### config.mk
export PLATFORM = ihp-sg13g2
export DESIGN_NAME = puf_response_sampler
export DESIGN_NICKNAME = d
export VERILOG_FILES = /design/src/rtl/puf_response_sampler.sv
export SDC_FILE = /design/constraint.sdc
export NUM_CORES = 1
export LEC_CHECK = 0
export BUFFER_PORTS_ARGS = -buffer_cell sg13g2_buf_1
export CAP_MARGIN = 20
export CORE_ASPECT_RATIO = 2
export CORE_MARGIN = 24
export CORE_UTILIZATION = 45
export CTS_BUF_LIST = sg13g2_buf_4
export DETAILED_ROUTE_END_ITERATION = 8
export GPL_TIMING_DRIVEN = 0
export PLACE_DENSITY = 0.69
export SLEW_MARGIN = 25
export SYNTH_ARGS = -nofsm -noshare
export SYNTH_HDL_FRONTEND = slang
export SYNTH_SLANG_ARGS = --single-unit
export TNS_END_PERCENT = 10
### constraint.sdc
create_clock -name clk -period 1 [get_ports clk]
set_input_delay 0.2 -clock clk [delete_from_list [all_inputs] [get_ports clk]]
set_output_delay 0.2 -clock clk [all_outputs]
set_load 0.005 [all_outputs]
### src/rtl/puf_response_sampler.sv
// Temporal majority-vote sampler between the PUF array and the BCH stage.
// Optional PUF_STABILITY_MASK_EN adds per-bit unstable flags and their popcount.
module puf_response_sampler #(
    parameter int RESP_W = 48,
    parameter int VOTES  = 5,
    localparam int CNT_W = $clog2(VOTES + 1)
) (
    input  logic              clk,
    input  logic              rst_n,
    input  logic              start,
    output logic              puf_req,
    input  logic              puf_ack,
    input  logic [RESP_W-1:0] puf_data,
    output logic              resp_valid,
    input  logic              resp_ready,
    output logic [RESP_W-1:0] resp_data,
`ifdef PUF_STABILITY_MASK_EN
    output logic [RESP_W-1:0]           unstable_mask,
    output logic [$clog2(RESP_W+1)-1:0] unstable_cnt,
`endif
    output logic              busy
);

    if ((VOTES < 1) || ((VOTES % 2) == 0)) begin : g_bad_votes
        $error("puf_response_sampler: VOTES must be odd and >= 1");
    end

    localparam logic [2:0] S_IDLE = 3'd0;
    localparam logic [2:0] S_REQ  = 3'd1;
    localparam logic [2:0] S_GAP  = 3'd2;
    localparam logic [2:0] S_VOTE = 3'd3;
    localparam logic [2:0] S_OUT  = 3'd4;

    logic [2:0]       state;
    logic [CNT_W-1:0] scnt;
    logic [CNT_W-1:0] cnt [RESP_W];
    logic [RESP_W-1:0] vote_bits;

    function automatic logic majority(input logic [CNT_W-1:0] c);
        return c > CNT_W'(VOTES / 2);
    endfunction

    assign puf_req = (state == S_REQ);
    assign busy    = (state != S_IDLE);

    always_comb begin
        vote_bits = '0;
        for (int i = 0; i < RESP_W; i++) begin
            vote_bits[i] = majority(cnt[i]);
        end
    end

    // Sample accept / vote / handshake sequencing
    always_ff @(posedge clk or negedge rst_n) begin
        if (!rst_n) begin
            state      <= S_IDLE;
            scnt       <= '0;
            resp_valid <= 1'b0;
            resp_data  <= '0;
            for (int i = 0; i < RESP_W; i++) begin
                cnt[i] <= '0;
            end
        end else begin
            case (state)
                S_IDLE: begin
                    if (start) begin
                        state <= S_REQ;
                        scnt  <= '0;
                        for (int i = 0; i < RESP_W; i++) begin
                            cnt[i] <= '0;
                        end
                    end
                end
                S_REQ: begin
                    if (puf_ack) begin
                        for (int i = 0; i < RESP_W; i++) begin
                            cnt[i] <= cnt[i] + CNT_W'(puf_data[i]);
                        end
                        scnt  <= scnt + CNT_W'(1);
                        state <= (scnt < CNT_W'(VOTES - 1)) ? S_GAP : S_VOTE;
                    end
                end
                S_GAP: begin
                    state <= S_REQ;
                end
                S_VOTE: begin
                    resp_data <= vote_bits;
                    state     <= S_OUT;
                end
                S_OUT: begin
                    // Data settles on entry; valid follows one cycle later and holds until taken.
                    if (!resp_valid) begin
                        resp_valid <= 1'b1;
                    end else if (resp_ready) begin
                        resp_valid <= 1'b0;
                        state      <= S_IDLE;
                    end
                end
                default: begin
                    state <= S_IDLE;
                end
            endcase
        end
    end

`ifdef PUF_STABILITY_MASK_EN
    localparam int UC_W = $clog2(RESP_W + 1);

    logic [RESP_W-1:0] unstable_bits;

    function automatic logic non_unanimous(input logic [CNT_W-1:0] c);
        return (c != '0) && (c != CNT_W'(VOTES));
    endfunction

    function automatic logic [UC_W-1:0] popcount(input logic [RESP_W-1:0] v);
        logic [UC_W-1:0] n;
        n = '0;
        for (int i = 0; i < RESP_W; i++) begin
            n = n + UC_W'(v[i]);
        end
        return n;
    endfunction

    always_comb begin
        unstable_bits = '0;
        for (int i = 0; i < RESP_W; i++) begin
            unstable_bits[i] = non_unanimous(cnt[i]);
        end
    end

    always_ff @(posedge clk or negedge rst_n) begin
        if (!rst_n) begin
            unstable_mask <= '0;
            unstable_cnt  <= '0;
        end else if (state == S_VOTE) begin
            unstable_mask <= unstable_bits;
            unstable_cnt  <= popcount(unstable_bits);
        end
    end
`endif

endmodule

### ihp-sg13g2_excerpts/config.mk
# Excerpt of ihp-sg13g2/config.mk
# The design's config.mk overrides what is set with ?=.
export DONT_USE_CELLS += \
sg13g2_lgcp_1 \
sg13g2_sighold \
sg13g2_slgcp_1 \
sg13g2_dfrbp_2
export IO_PLACER_V ?= Metal2
export IO_PLACER_H ?= Metal3
export MIN_ROUTING_LAYER    ?= Metal2
export MAX_ROUTING_LAYER    ?= Metal5
### ihp-sg13g2_excerpts/tech.lef
# Excerpt of ihp-sg13g2/lef/sg13g2_tech.lef
LAYER Metal2
  TYPE ROUTING ;
  DIRECTION VERTICAL ;
  PITCH 0.48 ;
  WIDTH 0.20 ;
END Metal2
LAYER Metal3
  TYPE ROUTING ;
  DIRECTION HORIZONTAL ;
  PITCH 0.42 ;
  WIDTH 0.20 ;
END Metal3
LAYER Metal4
  TYPE ROUTING ;
  DIRECTION VERTICAL ;
  PITCH 0.48 ;
  WIDTH 0.20 ;
END Metal4
LAYER Metal5
  TYPE ROUTING ;
  DIRECTION HORIZONTAL ;
  PITCH 0.42 ;
  WIDTH 0.20 ;
END Metal5
# Excerpt of ihp-sg13g2/lef/sg13g2_stdcell.lef
SITE CoreSite
  CLASS CORE ;
  SIZE 0.48 BY 3.78 ;
END CoreSite
### ihp-sg13g2_excerpts/setRC.tcl
# Excerpt of ihp-sg13g2/setRC.tcl
# Resistance in kohm and capacitance in pF, per um of wire. Final timing uses extracted values instead.
set_layer_rc -layer Metal2 -resistance 2.53519E-03 -capacitance 1.69121E-04
set_layer_rc -layer Metal3 -resistance 1.54329E-03 -capacitance 1.82832E-04
set_layer_rc -layer Metal4 -resistance 6.31424E-04 -capacitance 1.66454E-04
set_layer_rc -layer Metal5 -resistance 6.84051E-04 -capacitance 8.57431E-05
set_wire_rc -signal -resistance 2.07259E-03 -capacitance 1.73072E-04
set_wire_rc -clock -resistance 2.48603E-03 -capacitance 1.44812E-04
### ihp-sg13g2_excerpts/cells.lib
/* Parts of the Liberty data used for synthesis and timing (excerpt, values as in the source).
   Cells: for some kinds of gate, the type with the most total area after synthesis (run 1). Some
   cells of the worst setup path after synthesis (run 1) are included. Some of that path's arcs have
   their delay table, in full. The other tables are samples, cut to their first index points.
   Everything else is left out. */
/* ihp-sg13g2/lib/sg13g2_stdcell_typ_1p20V_25C.lib */
library (sg13g2_stdcell_typ_1p20V_25C) {
  delay_model : table_lookup;
  capacitive_load_unit (1,pf);
  leakage_power_unit : "1pW";
  time_unit : "1ns";
  voltage_unit : "1V";
  nom_temperature : 25;
  nom_voltage : 1.2;
  operating_conditions (sg13g2_stdcell_typ_1p20V_25C) {
    process : 1;
    temperature : 25;
    voltage : 1.2;
  }
  lu_table_template (TIMING_DELAY_7x7ds1) {
    variable_1 : input_net_transition;
    variable_2 : total_output_net_capacitance;
  }
  power_lut_template (passive_POWER_7x1ds1) {
    variable_1 : input_transition_time;
  }
  cell (sg13g2_a21o_1) {
    area : 12.7008;
    cell_leakage_power : 158.296;
    pin (X) {
      direction : "output";
      function : "((A1*A2)+B1)";
    }
    pin (A1) {
      direction : "input";
      capacitance : 0.00271758;
    }
    pin (A2) {
      direction : "input";
      capacitance : 0.00280734;
    }
    pin (B1) {
      direction : "input";
      capacitance : 0.00263163;
    }
  }
  cell (sg13g2_and2_1) {
    area : 9.072;
    pin (X) {
      direction : "output";
      function : "(A*B)";
      timing () {
        related_pin : "B";
        timing_sense : positive_unate;
        timing_type : combinational;
        cell_rise (TIMING_DELAY_7x7ds1) {
          index_1 ("0.0186, 0.0966, 0.174, 0.3294, 0.6408, 1.263, 2.5074");
          index_2 ("0.001, 0.0234, 0.039, 0.0648, 0.108, 0.18, 0.3");
          values ( \
            "0.0708644, 0.139707, 0.183297, 0.254913, 0.374553, 0.573992, 0.906072", \
            "0.101782, 0.171414, 0.21506, 0.286705, 0.406499, 0.60576, 0.938076", \
            "0.12286, 0.19369, 0.237393, 0.309169, 0.428788, 0.628273, 0.960245", \
            "0.153264, 0.226618, 0.270243, 0.341977, 0.461873, 0.661303, 0.993491", \
            "0.194895, 0.275986, 0.319144, 0.390797, 0.510158, 0.709518, 1.04161", \
            "0.249501, 0.343695, 0.388548, 0.460117, 0.57928, 0.778562, 1.11102", \
            "0.321032, 0.436225, 0.485923, 0.559083, 0.679413, 0.879465, 1.2122" \
          );
        }
      }
    }
    pin (A) {
      direction : "input";
      capacitance : 0.00254256;
    }
    pin (B) {
      direction : "input";
      capacitance : 0.00253612;
    }
  }
  cell (sg13g2_dfrbpq_1) {
    area : 48.9888;
    cell_leakage_power : 510.516;
    pin (Q) {
      direction : "output";
      function : "IQ";
    }
    pin (CLK) {
      direction : "input";
      capacitance : 0.00276968;
      internal_power () {
        rise_power (passive_POWER_7x1ds1) {
          index_1 ("0.0186, 0.0966, 0.174");
          values ( \
            "0.0110468, 0.0106605, 0.0106869" \
          );
        }
      }
    }
    pin (D) {
      direction : "input";
      capacitance : 0.00141962;
    }
    pin (RESET_B) {
      direction : "input";
      capacitance : 0.00508666;
    }
    ff (IQ,IQN) {
      clear : "RESET_B'";
      clocked_on : "CLK";
      next_state : "D";
    }
  }
  cell (sg13g2_nand3_1) {
    area : 9.072;
    pin (Y) {
      direction : "output";
      function : "!(A*B*C)";
      timing () {
        related_pin : "B";
        timing_sense : negative_unate;
        timing_type : combinational;
        cell_fall (TIMING_DELAY_7x7ds1) {
          index_1 ("0.0186, 0.0966, 0.174, 0.3294, 0.6408, 1.263, 2.5074");
          index_2 ("0.001, 0.0234, 0.039, 0.0648, 0.108, 0.18, 0.3");
          values ( \
            "0.0533148, 0.188643, 0.281644, 0.435409, 0.692412, 1.12095, 1.83511", \
            "0.0793009, 0.223065, 0.316535, 0.470481, 0.727995, 1.15692, 1.87092", \
            "0.0964369, 0.254611, 0.349713, 0.504202, 0.761771, 1.19054, 1.9057", \
            "0.119542, 0.308527, 0.411013, 0.569884, 0.82877, 1.25777, 1.97299", \
            "0.151558, 0.395689, 0.514605, 0.689952, 0.960926, 1.39386, 2.10871", \
            "0.19783, 0.52577, 0.675432, 0.886294, 1.19177, 1.65365, 2.38264", \
            "0.268195, 0.709684, 0.911292, 1.18024, 1.55747, 2.09096, 2.88425" \
          );
        }
      }
    }
    pin (A) {
      direction : "input";
      capacitance : 0.00287977;
    }
    pin (B) {
      direction : "input";
      capacitance : 0.00300949;
    }
    pin (C) {
      direction : "input";
      capacitance : 0.00297917;
    }
  }
  cell (sg13g2_nor3_1) {
    area : 9.072;
    cell_leakage_power : 95.0841;
    pin (Y) {
      direction : "output";
      function : "!(A+B+C)";
    }
    pin (A) {
      direction : "input";
      capacitance : 0.00301098;
    }
    pin (B) {
      direction : "input";
      capacitance : 0.00302226;
    }
    pin (C) {
      direction : "input";
      capacitance : 0.00289876;
    }
  }
  cell (sg13g2_o21ai_1) {
    area : 9.072;
    cell_leakage_power : 126.64;
    pin (Y) {
      direction : "output";
      function : "!((A1+A2)*B1)";
    }
    pin (A1) {
      direction : "input";
      capacitance : 0.00337155;
    }
    pin (A2) {
      direction : "input";
      capacitance : 0.0033406;
    }
    pin (B1) {
      direction : "input";
      capacitance : 0.00320963;
    }
  }
}
* Cells and area after synthesis (run 1), for the excerpt's cell types
** Instances and area
- dfrbpq_1 :: count 199, area of all instances 9748.8 um2
- o21ai_1 :: count 252, area of all instances 2286.1 um2
- nor3_1 :: count 138, area of all instances 1251.9 um2
- a21o_1 :: count 83, area of all instances 1054.2 um2
- nand3_1 :: count 49, area of all instances 444.5 um2
- and2_1 :: count 1, area of all instances 9.1 um2
- other types (18) :: count 373, area of all instances 3801.2 um2
- all cells :: count 1095, area of all instances 18595.8 um2

* Cell delays on the worst setup path before layout (run 1)
Ideal clock, no wire load.
** Launch
- Path type :: reg2reg
- Clock arrival at the launching flip-flop :: 0.0000 ns
** Arc by arc
- dfrbpq_1 :: pins CLK to Q, edge in and out rise to fall, input transition 0.0000 ns, fanout 1, load 0.0084 pF, arc delay 0.1635 ns, arrival at the output 0.1635 ns
- buf_8 :: pins A to X, edge in and out fall to fall, input transition 0.0358 ns, fanout 6, load 0.0217 pF, arc delay 0.0785 ns, arrival at the output 0.2420 ns
- mux2_2 :: pins S to X, edge in and out fall to rise, input transition 0.0243 ns, fanout 2, load 0.0085 pF, arc delay 0.1428 ns, arrival at the output 0.3848 ns
- and2_1 :: pins B to X, edge in and out rise to rise, input transition 0.0388 ns, fanout 1, load 0.0087 pF, arc delay 0.1026 ns, arrival at the output 0.4875 ns
- buf_8 :: pins A to X, edge in and out rise to rise, input transition 0.0503 ns, fanout 3, load 0.0250 pF, arc delay 0.0807 ns, arrival at the output 0.5682 ns
- buf_16 :: pins A to X, edge in and out rise to rise, input transition 0.0274 ns, fanout 10, load 0.0423 pF, arc delay 0.0684 ns, arrival at the output 0.6366 ns
- buf_8 :: pins A to X, edge in and out rise to rise, input transition 0.0249 ns, fanout 10, load 0.0312 pF, arc delay 0.0707 ns, arrival at the output 0.7073 ns
- nand3_1 :: pins B to Y, edge in and out rise to fall, input transition 0.0292 ns, fanout 1, load 0.0032 pF, arc delay 0.0700 ns, arrival at the output 0.7773 ns
- o21ai_1 :: pins A2 to Y, edge in and out fall to rise, input transition 0.0604 ns, fanout 1, load 0.0014 pF, arc delay 0.0772 ns, arrival at the output 0.8545 ns
** At the end point
- Arrival time :: 0.8545 ns
- Required time :: 0.8721 ns
- Setup slack :: 0.0176 ns

==> impl_results.md, run 1 <==
- Clock skew: 0.02307 ns
- RSZ-0062 raised after global routing: true
- Worst EP required: 0.80 ns
- Global-route wire length before repair: 80,110 um
- Switching power: 10.37 mW
- Die area: 0.06433 mm2
- Cell taking the most area after synthesis: dfrbpq_1
- Vias in the first global route: 9,828
- Die X: 191.7 um
- Antenna cells: 0
- Worst-Margin Slew: 0.2604 ns
- Synth top area share: 0.5242
- Core ar.: 0.04069 mm2
- Remaining antenna violation count: 0
- Syn avg cell area: 16.98 um2
- Post-placement cell area: 0.02014 mm2
- Drt first pass iters: 5
- Crit. End Element: primary output
- P_int: 22.18 mW
- Final layout net count: between 1,000 and 1,500
- Max Cap Viol: 0
- Max-slew violations: 0
- H-tree Lvls: 5
- Layout area overhead: 30.43%
- Static Leak: 1219 nW
- CTS tree: built
- Row cnt: 75
- Worst setup margin: -0.3426 ns
- Starting Density: 0.4570
- Maximum clock path buffer count: 3
- Ports: 104
- Pwr/cell area: 1342 mW/mm2
- Final Hold Fails: 0
- Comb power frac: 0.449
- Overflow after GRT: 0
- Max incr delay on CP: 0.23 ns
- Syn. warnings: 1
- Via-to-Cell Ratio: between 7 and 8
- CP Class: reg2out
- Hold WC Path Type: in2reg
- Reg power frac: 0.434
- Initial detailed-routing violation count: around 1,100
- Setup violators final: 191
- Final core occ: 0.5961
- Peak Freq: 0.7448 GHz
- Routability cong.: just over 0.5
- Failing checks: fanout limit, setup timing
- WP data arrival: 1.14 ns
- Sw Ratio: 0.3186
- Drc violations: 0
- Fin crit period: 1.343 ns
- Max-fanout violation count: 1
- Slowest-stage cell, CP: dfrbpq_2
- Cell count after synthesis: 1,095
- Number of tapcells: 0
- CP Cell Sequence: nand2b_2, buf_8, nor2_2, buf_8, buf_16, buf_16, buf_8
- Slew Limit Headroom: 0.8961
- Final HPWL from detailed placement: 42,350 um
- Wirelength, routed: 57,330 um
- R2R setup slack: -0.34 ns
- Netlist cell types: 24
- Largest net degree at the start of global routing: 17
- Max VDD drop: 33,540 uV
- Net Count, Synth: approximately 1,100
- Maximum fanout along the worst path: 5
- Crit path top cell by count: buf_8
- Layout cell share with drive strength beyond 1: 0.1849
- Port Buffers: 103
- Clock latency on the worst-skew pair: ~0.43 ns
- Clock Sinks: 199
- Tot GR Track Use: 0.1164
- Type of origin of the critical path: flop
- Clock transition at path regs: 0.06 ns
- Register bit total from synthesis: 199
- Die Span Y: 335.5 um
- Status: finished, violations left
- Finished Cell Area: 0.02425 mm2
- Clk root buf: buf_4
- Clk network pwr share: 0.118
- Num CTS Buffers: 49
- Filler instances: 2,091
- Mapped cell area: 0.01860 mm2
- Routed wire per std cell: 39.84 um
- Seq/Total Area, Yosys: 0.5242
- Design Power: between 30 and 40 mW
- Min Hold Slack: approximately 0.06 ns
- Period utilization: 1.343
- Antenna violations before repair: 0
- Vias: 10,570
- Synth area leaders: dfrbpq_1 (52%), o21ai_1 (12%), nor3_1 (6.7%)
==> power groups by stage <==
| stage | Clock [mW] | Combinational, mW | Sequential [mW] |
|---|---|---|---|
| 2_1_floorplan | 0 | 5.52 | 14.0 |
| 3_5_place_dp | 0 | 9.77 | 14.2 |
| 5_1_grt | 4.12 | 15.2 | 14.2 |
| 4_1_cts | 3.77 | 12.4 | 14.0 |
| 6_report | 3.84 | 14.6 | 14.1 |
| 3_3_place_gp | 0 | 8.54 | 14.3 |
==> layer usage <==
layer,routed length [um],track usage
Metal2,27950,0.3056
Metal3,22360,0.1592
Metal4,6954,0.01796
Metal5,66,0.0003304
==> registers in the layout, summed over array words and instances, names as in the netlist <==
signal      flops
cnt           144
resp_data      48
resp_valid      1
scnt            3
state           3
==> cell usage after synthesis <==
cell type / n
inv_1: 10
nor2_1: 2
mux2_2: 1
and3_1: 48
inv_8: 1
buf_8: 13
dfrbpq_1: 199
nand3_1: 49
nand2_1: 133
o21ai_1: 252
nor2_2: 1
nand4_1: 8
buf_2: 13
a21o_1: 83
and2_1: 1
nor3_1: 138
nand2_2: 21
nand2b_1: 1
a21oi_1: 58
buf_16: 4
buf_1: 28
buf_4: 29
nor2b_2: 1
nand2b_2: 1
==> worst max-delay path: cells and delay by family (launching register included) <==
family	cells	cell delay [ns]
buf+inv	5	0.36
simple gates	2	0.12
flops	1	0.23
==> final timing paths <==
path,from,cells past startpoint,to
worst max-delay path,state[0],7,puf_req
worst min-delay path,resp_ready,3,resp_valid
worst max register to register,state[2],12,cnt[108]
worst min register to register,resp_data[7],2,resp_data[7]
max in group asynchronous,rst_n,5,cnt[140]
min in group asynchronous,rst_n,3,resp_data[20]
==> cell type report <==
cell class,count,area [um2],share of cell area
buffer,86,1637,0.06747
multi-input combinational,798,7735,0.3189
inverter,11,72.58,0.002992
timing repair buffer,289,4307,0.1776
sequential,199,9754,0.4022
clock inverter,7,38.10,0.001571
clock buffer,49,711.2,0.02932
==> stage by stage <==
| step | cells | setup slack [ns] | TNS (ns) |
|---|---|---|---|
| finish | 1439 | -0.3426 | -40.71 |
| global route | 1439 | -0.4333 | -47.53 |
| CTS | 1425 | -0.3835 | -31.54 |
| detailed placement | 1308 | -0.9216 | -124.85 |
| global placement | 1198 | -4.397 | -874.31 |
| floorplan | 1095 | 0.01763 | 0 |
==> cell usage in the layout (no fill, tap or decap) <==
master	netlist	routed
nor3_1	138	114
nor2_2	1	3
dfrbpq_1	199	196
and2_2	0	1
buf_4	29	85
nand2b_1	1	1
buf_1	28	167
mux2_2	1	1
nand3_1	49	49
dfrbpq_2	0	3
nor2b_2	1	1
a21o_1	83	83
a21oi_1	58	58
nor3_2	0	24
nand4_1	8	8
inv_1	10	17
inv_8	1	1
dlygate4sd3_1	0	49
buf_16	4	38
nand2b_2	1	1
buf_2	13	22
nand2_2	21	23
o21ai_1	252	252
nand2_1	133	131
and3_1	48	48
buf_8	13	63
==> what timing repair did <==
item	CTS	global route
pin swaps	6	104
hold endpoints to repair	48	3
setup buffers	15	12
setup endpoints to repair	205	199
gates resized for setup	222	110
hold buffers	47	2
==> kinds of logic (layout without fill, tap and decap cells) <==
logic type,count (synthesis),count (layout),synth area share
buffers and inverters,98,442,0.07006
multiplexers,1,1,0.001073
AND/OR/NAND/NOR,404,404,0.1967
AO/OA/AOI/OAI,393,393,0.2079
flip-flops,199,199,0.5242
Note: power is estimated with default switching activity, not from simulation.
==> inputs of run 2 (changes only) <==
TNS_END_PERCENT = 5   (was 10)
==> run 2 against run 1 <==
Global-route usage up 0.099 points. Largest cell class unchanged. Sequential power about the same. Cell count down 0.42%. Wire length up 2.7%. The run still ends with fanout limit, setup timing unresolved. Flip-flop and latch count unchanged. Clock-buffer cell count unchanged. Combinational power up 4%. Critical path depth unchanged. Clock power about the same.
==> impl_results.md, run 2 (same netlist as run 1, synthesis figures left out) <==
- Maximum clock path buffer count: 3 (unchanged)
- Final HPWL from detailed placement: 42,350 um (unchanged)
- Layout cell share with drive strength beyond 1: 0.1975 (+0.01264)
- Wirelength, routed: 58,860 um (+2.7%)
- Max FFs per register: 144 (unchanged)
- Ports: 104 (unchanged)
- Slowest-stage cell, CP: dfrbpq_2
- Max-fanout violation count: 1 (unchanged)
- Clk root buf: buf_4
- Starting Density: 0.4570 (unchanged)
- Crit path buf inv count: 5 (unchanged)
- Setup TNS: -49.48 ns (-8.766 ns)
- Crit path top cell by count: buf_8
- CP Cell Sequence: nand2b_2, buf_8, nor2_2, buf_8, buf_16, buf_16, buf_8
- Period utilization: 1.425 (+0.08268)
- Vias: 10,670 (+0.91%)
- Worst-Margin Slew: 0.2707 ns (+0.01029 ns)
- Layout area overhead: 31.71%
- Row cnt: 75 (unchanged)
- Static Leak: 1210 nW (-0.69%)
- Die area: 0.06433 mm2 (unchanged)
- Sequential cell area: 0.009754 mm2 (unchanged)
- Port Buffers: 103 (unchanged)
- Hold path startpoint: resp_ready
- Drc violations: 0 (unchanged)
- Antenna violations before repair: 0 (unchanged)
- Max-slew violations: 0 (unchanged)
- CTS tree: built
- Pwr/cell area: 1353 mW/mm2 (+0.81%)
- Worst R2R Start: state[2]
- Fin crit period: 1.425 ns (+0.08268 ns)
- Most frequent cells in the layout: o21ai_1 (252), dfrbpq_1 (196), buf_1 (163), nand2_1 (126), nor3_1 (100)
- Setup violators final: 196 (+2.6%)
- Max Cap Viol: 0 (unchanged)
- CP Class: reg2out
- RSZ-0062 raised after global routing: true
- Num CTS Buffers: 49 (unchanged)
- Type of origin of the critical path: flop
- Routed wire per std cell: 41.07 um (+3.1%)
- Number of tapcells: 0 (unchanged)
- Clock transition at path regs: 0.04 ns (-0.02 ns)
- Clock skew: 0.02006 ns (-0.003006 ns)
- Peak Freq: 0.7016 GHz (-5.8%)
- Global-route wire length before repair: 80,630 um (+0.65%)
- Place WS: -0.9216 ns (unchanged)
- CP top delay family: buffers and inverters
- Design Power: 33.13 mW (+1.8%)
- Max VDD drop: 17,580 uV (-48%)
- Via-to-Cell Ratio: 7.442 (+1.3%)
- Filler instances: 2,073 (-0.86%)
- Worst EP required: 0.80 ns (about the same)
- Leading registers by flop count: cnt x144, resp_data x48
- Crit. End Element: primary output
- Commonest non-fill, non-tap cell in the layout: o21ai_1
- Max incr delay on CP: 0.22 ns (about the same)
- Maximum fanout along the worst path: 4 (-1)
- Largest net degree at the start of global routing: 17 (unchanged)
- Failing checks: fanout limit, setup timing
- Multi-input logic area: 0.007855 mm2 (+1.5%)
- Clock latency on the worst-skew pair: 0.42 ns (about the same)
- Min Hold Slack: 0.05327 ns (-0.005605 ns)
- Core ar.: 0.04069 mm2 (unchanged)
- Routability cong.: 0.5034 (unchanged)
- Die X: 191.7 um (unchanged)
- Hold WC Path Type: in2reg
- Worst setup margin: -0.4253 ns (-0.08268 ns)
- Antenna cells: 0 (unchanged)
- Slew Limit Headroom: 0.8920 (-0.004105)
- H-tree Lvls: 5 (unchanged)
- Remaining antenna violation count: 0 (unchanged)
- Final Hold Fails: 0 (unchanged)
- Tot GR Track Use: 0.1174 (+0.0009894)
- Clock Sinks: 199 (unchanged)
- Final layout net count: 1,481 (-0.40%)
- Worst setup path start: state[2]
- Final core occ: 0.6020 (+0.005842)
- Overflow after GRT: 0 (unchanged)
- Reg with most FFs: cnt
- Initial detailed-routing violation count: 1,139 (+3.5%)
- Die Span Y: 335.5 um (unchanged)
- Drt first pass iters: 4 (-1)
- Status: finished, violations left
- Vias in the first global route: 9,824 (-0.041%)
- WP data arrival: 1.23 ns (+0.09 ns)
-- run 2: changes by cell type in the layout (fill, tap and decap cells not counted) --
| cell | before | now |
|---|---|---|
| buf_1 | 167 | 163 |
| nand2_2 | 23 | 28 |
| buf_8 | 63 | 58 |
| buf_16 | 38 | 45 |
| nor3_1 | 114 | 100 |
| buf_4 | 85 | 82 |
| buf_2 | 22 | 21 |
| nand2_1 | 131 | 126 |
| nor3_2 | 24 | 38 |
-- run 2: timing repair --
item                       4_1_cts  5_1_grt
hold endpoints to repair        48        2
setup endpoints to repair      205      200
hold buffers                    47        2
resized for setup              274       85
pin swaps                       33       43
setup buffers                   10       11
-- run 2: power by group --
group / switching (mW) / internal, mW
logic: 7.61 / 7.55
clock network: 2.00 / 1.82
registers: 1.00 / 13.1
-- run 2: area by class of cell --
type | instances | area share
Multi-Input combinational cell | 798 | 0.3207
Clock buffer | 49 | 0.02904
Sequential cell | 199 | 0.3983
Buffer | 86 | 0.07001
Timing Repair Buffer | 283 | 0.1775
Clock inverter | 7 | 0.001556
Inverter | 11 | 0.002963
-- run 2: per-stage QoR --
step / std cells / cell area (um2)
6_report: 1433 / 24490
3_5_place_dp: 1308 / 20140
5_1_grt: 1433 / 24490
2_1_floorplan: 1095 / 18600
4_1_cts: 1421 / 23600
3_3_place_gp: 1198 / 19340
-- run 2: per-layer routing --
metal	wire (um)	vias to the layer above	GRT usage
Metal4	8039	15	0.02229
Metal2	28270	5145	0.3069
Metal5	58	-	0
Metal3	22490	729	0.1586
Metal1	-	4776	-
-- run 2: worst paths after layout --
kind | endpoint | slack, ns | cells after the start
min in group asynchronous | cnt[83] | 0.37 | 3
worst min-delay path | state[2] | 0.05 | 3
worst max-delay path | puf_req | -0.43 | 7
max in group asynchronous | cnt[140] | 0.01 | 5
worst min register to register | state[0] | 0.28 | 1
worst max register to register | cnt[32] | -0.40 | 9
-- run 2: worst reg2reg max path: cells and delay by family, from the launching register on --
kind | cells | stage delay [ns]
compound gates | 1 | 0.13
buf+inv | 5 | 0.54
simple gates | 3 | 0.39
flops | 1 | 0.22
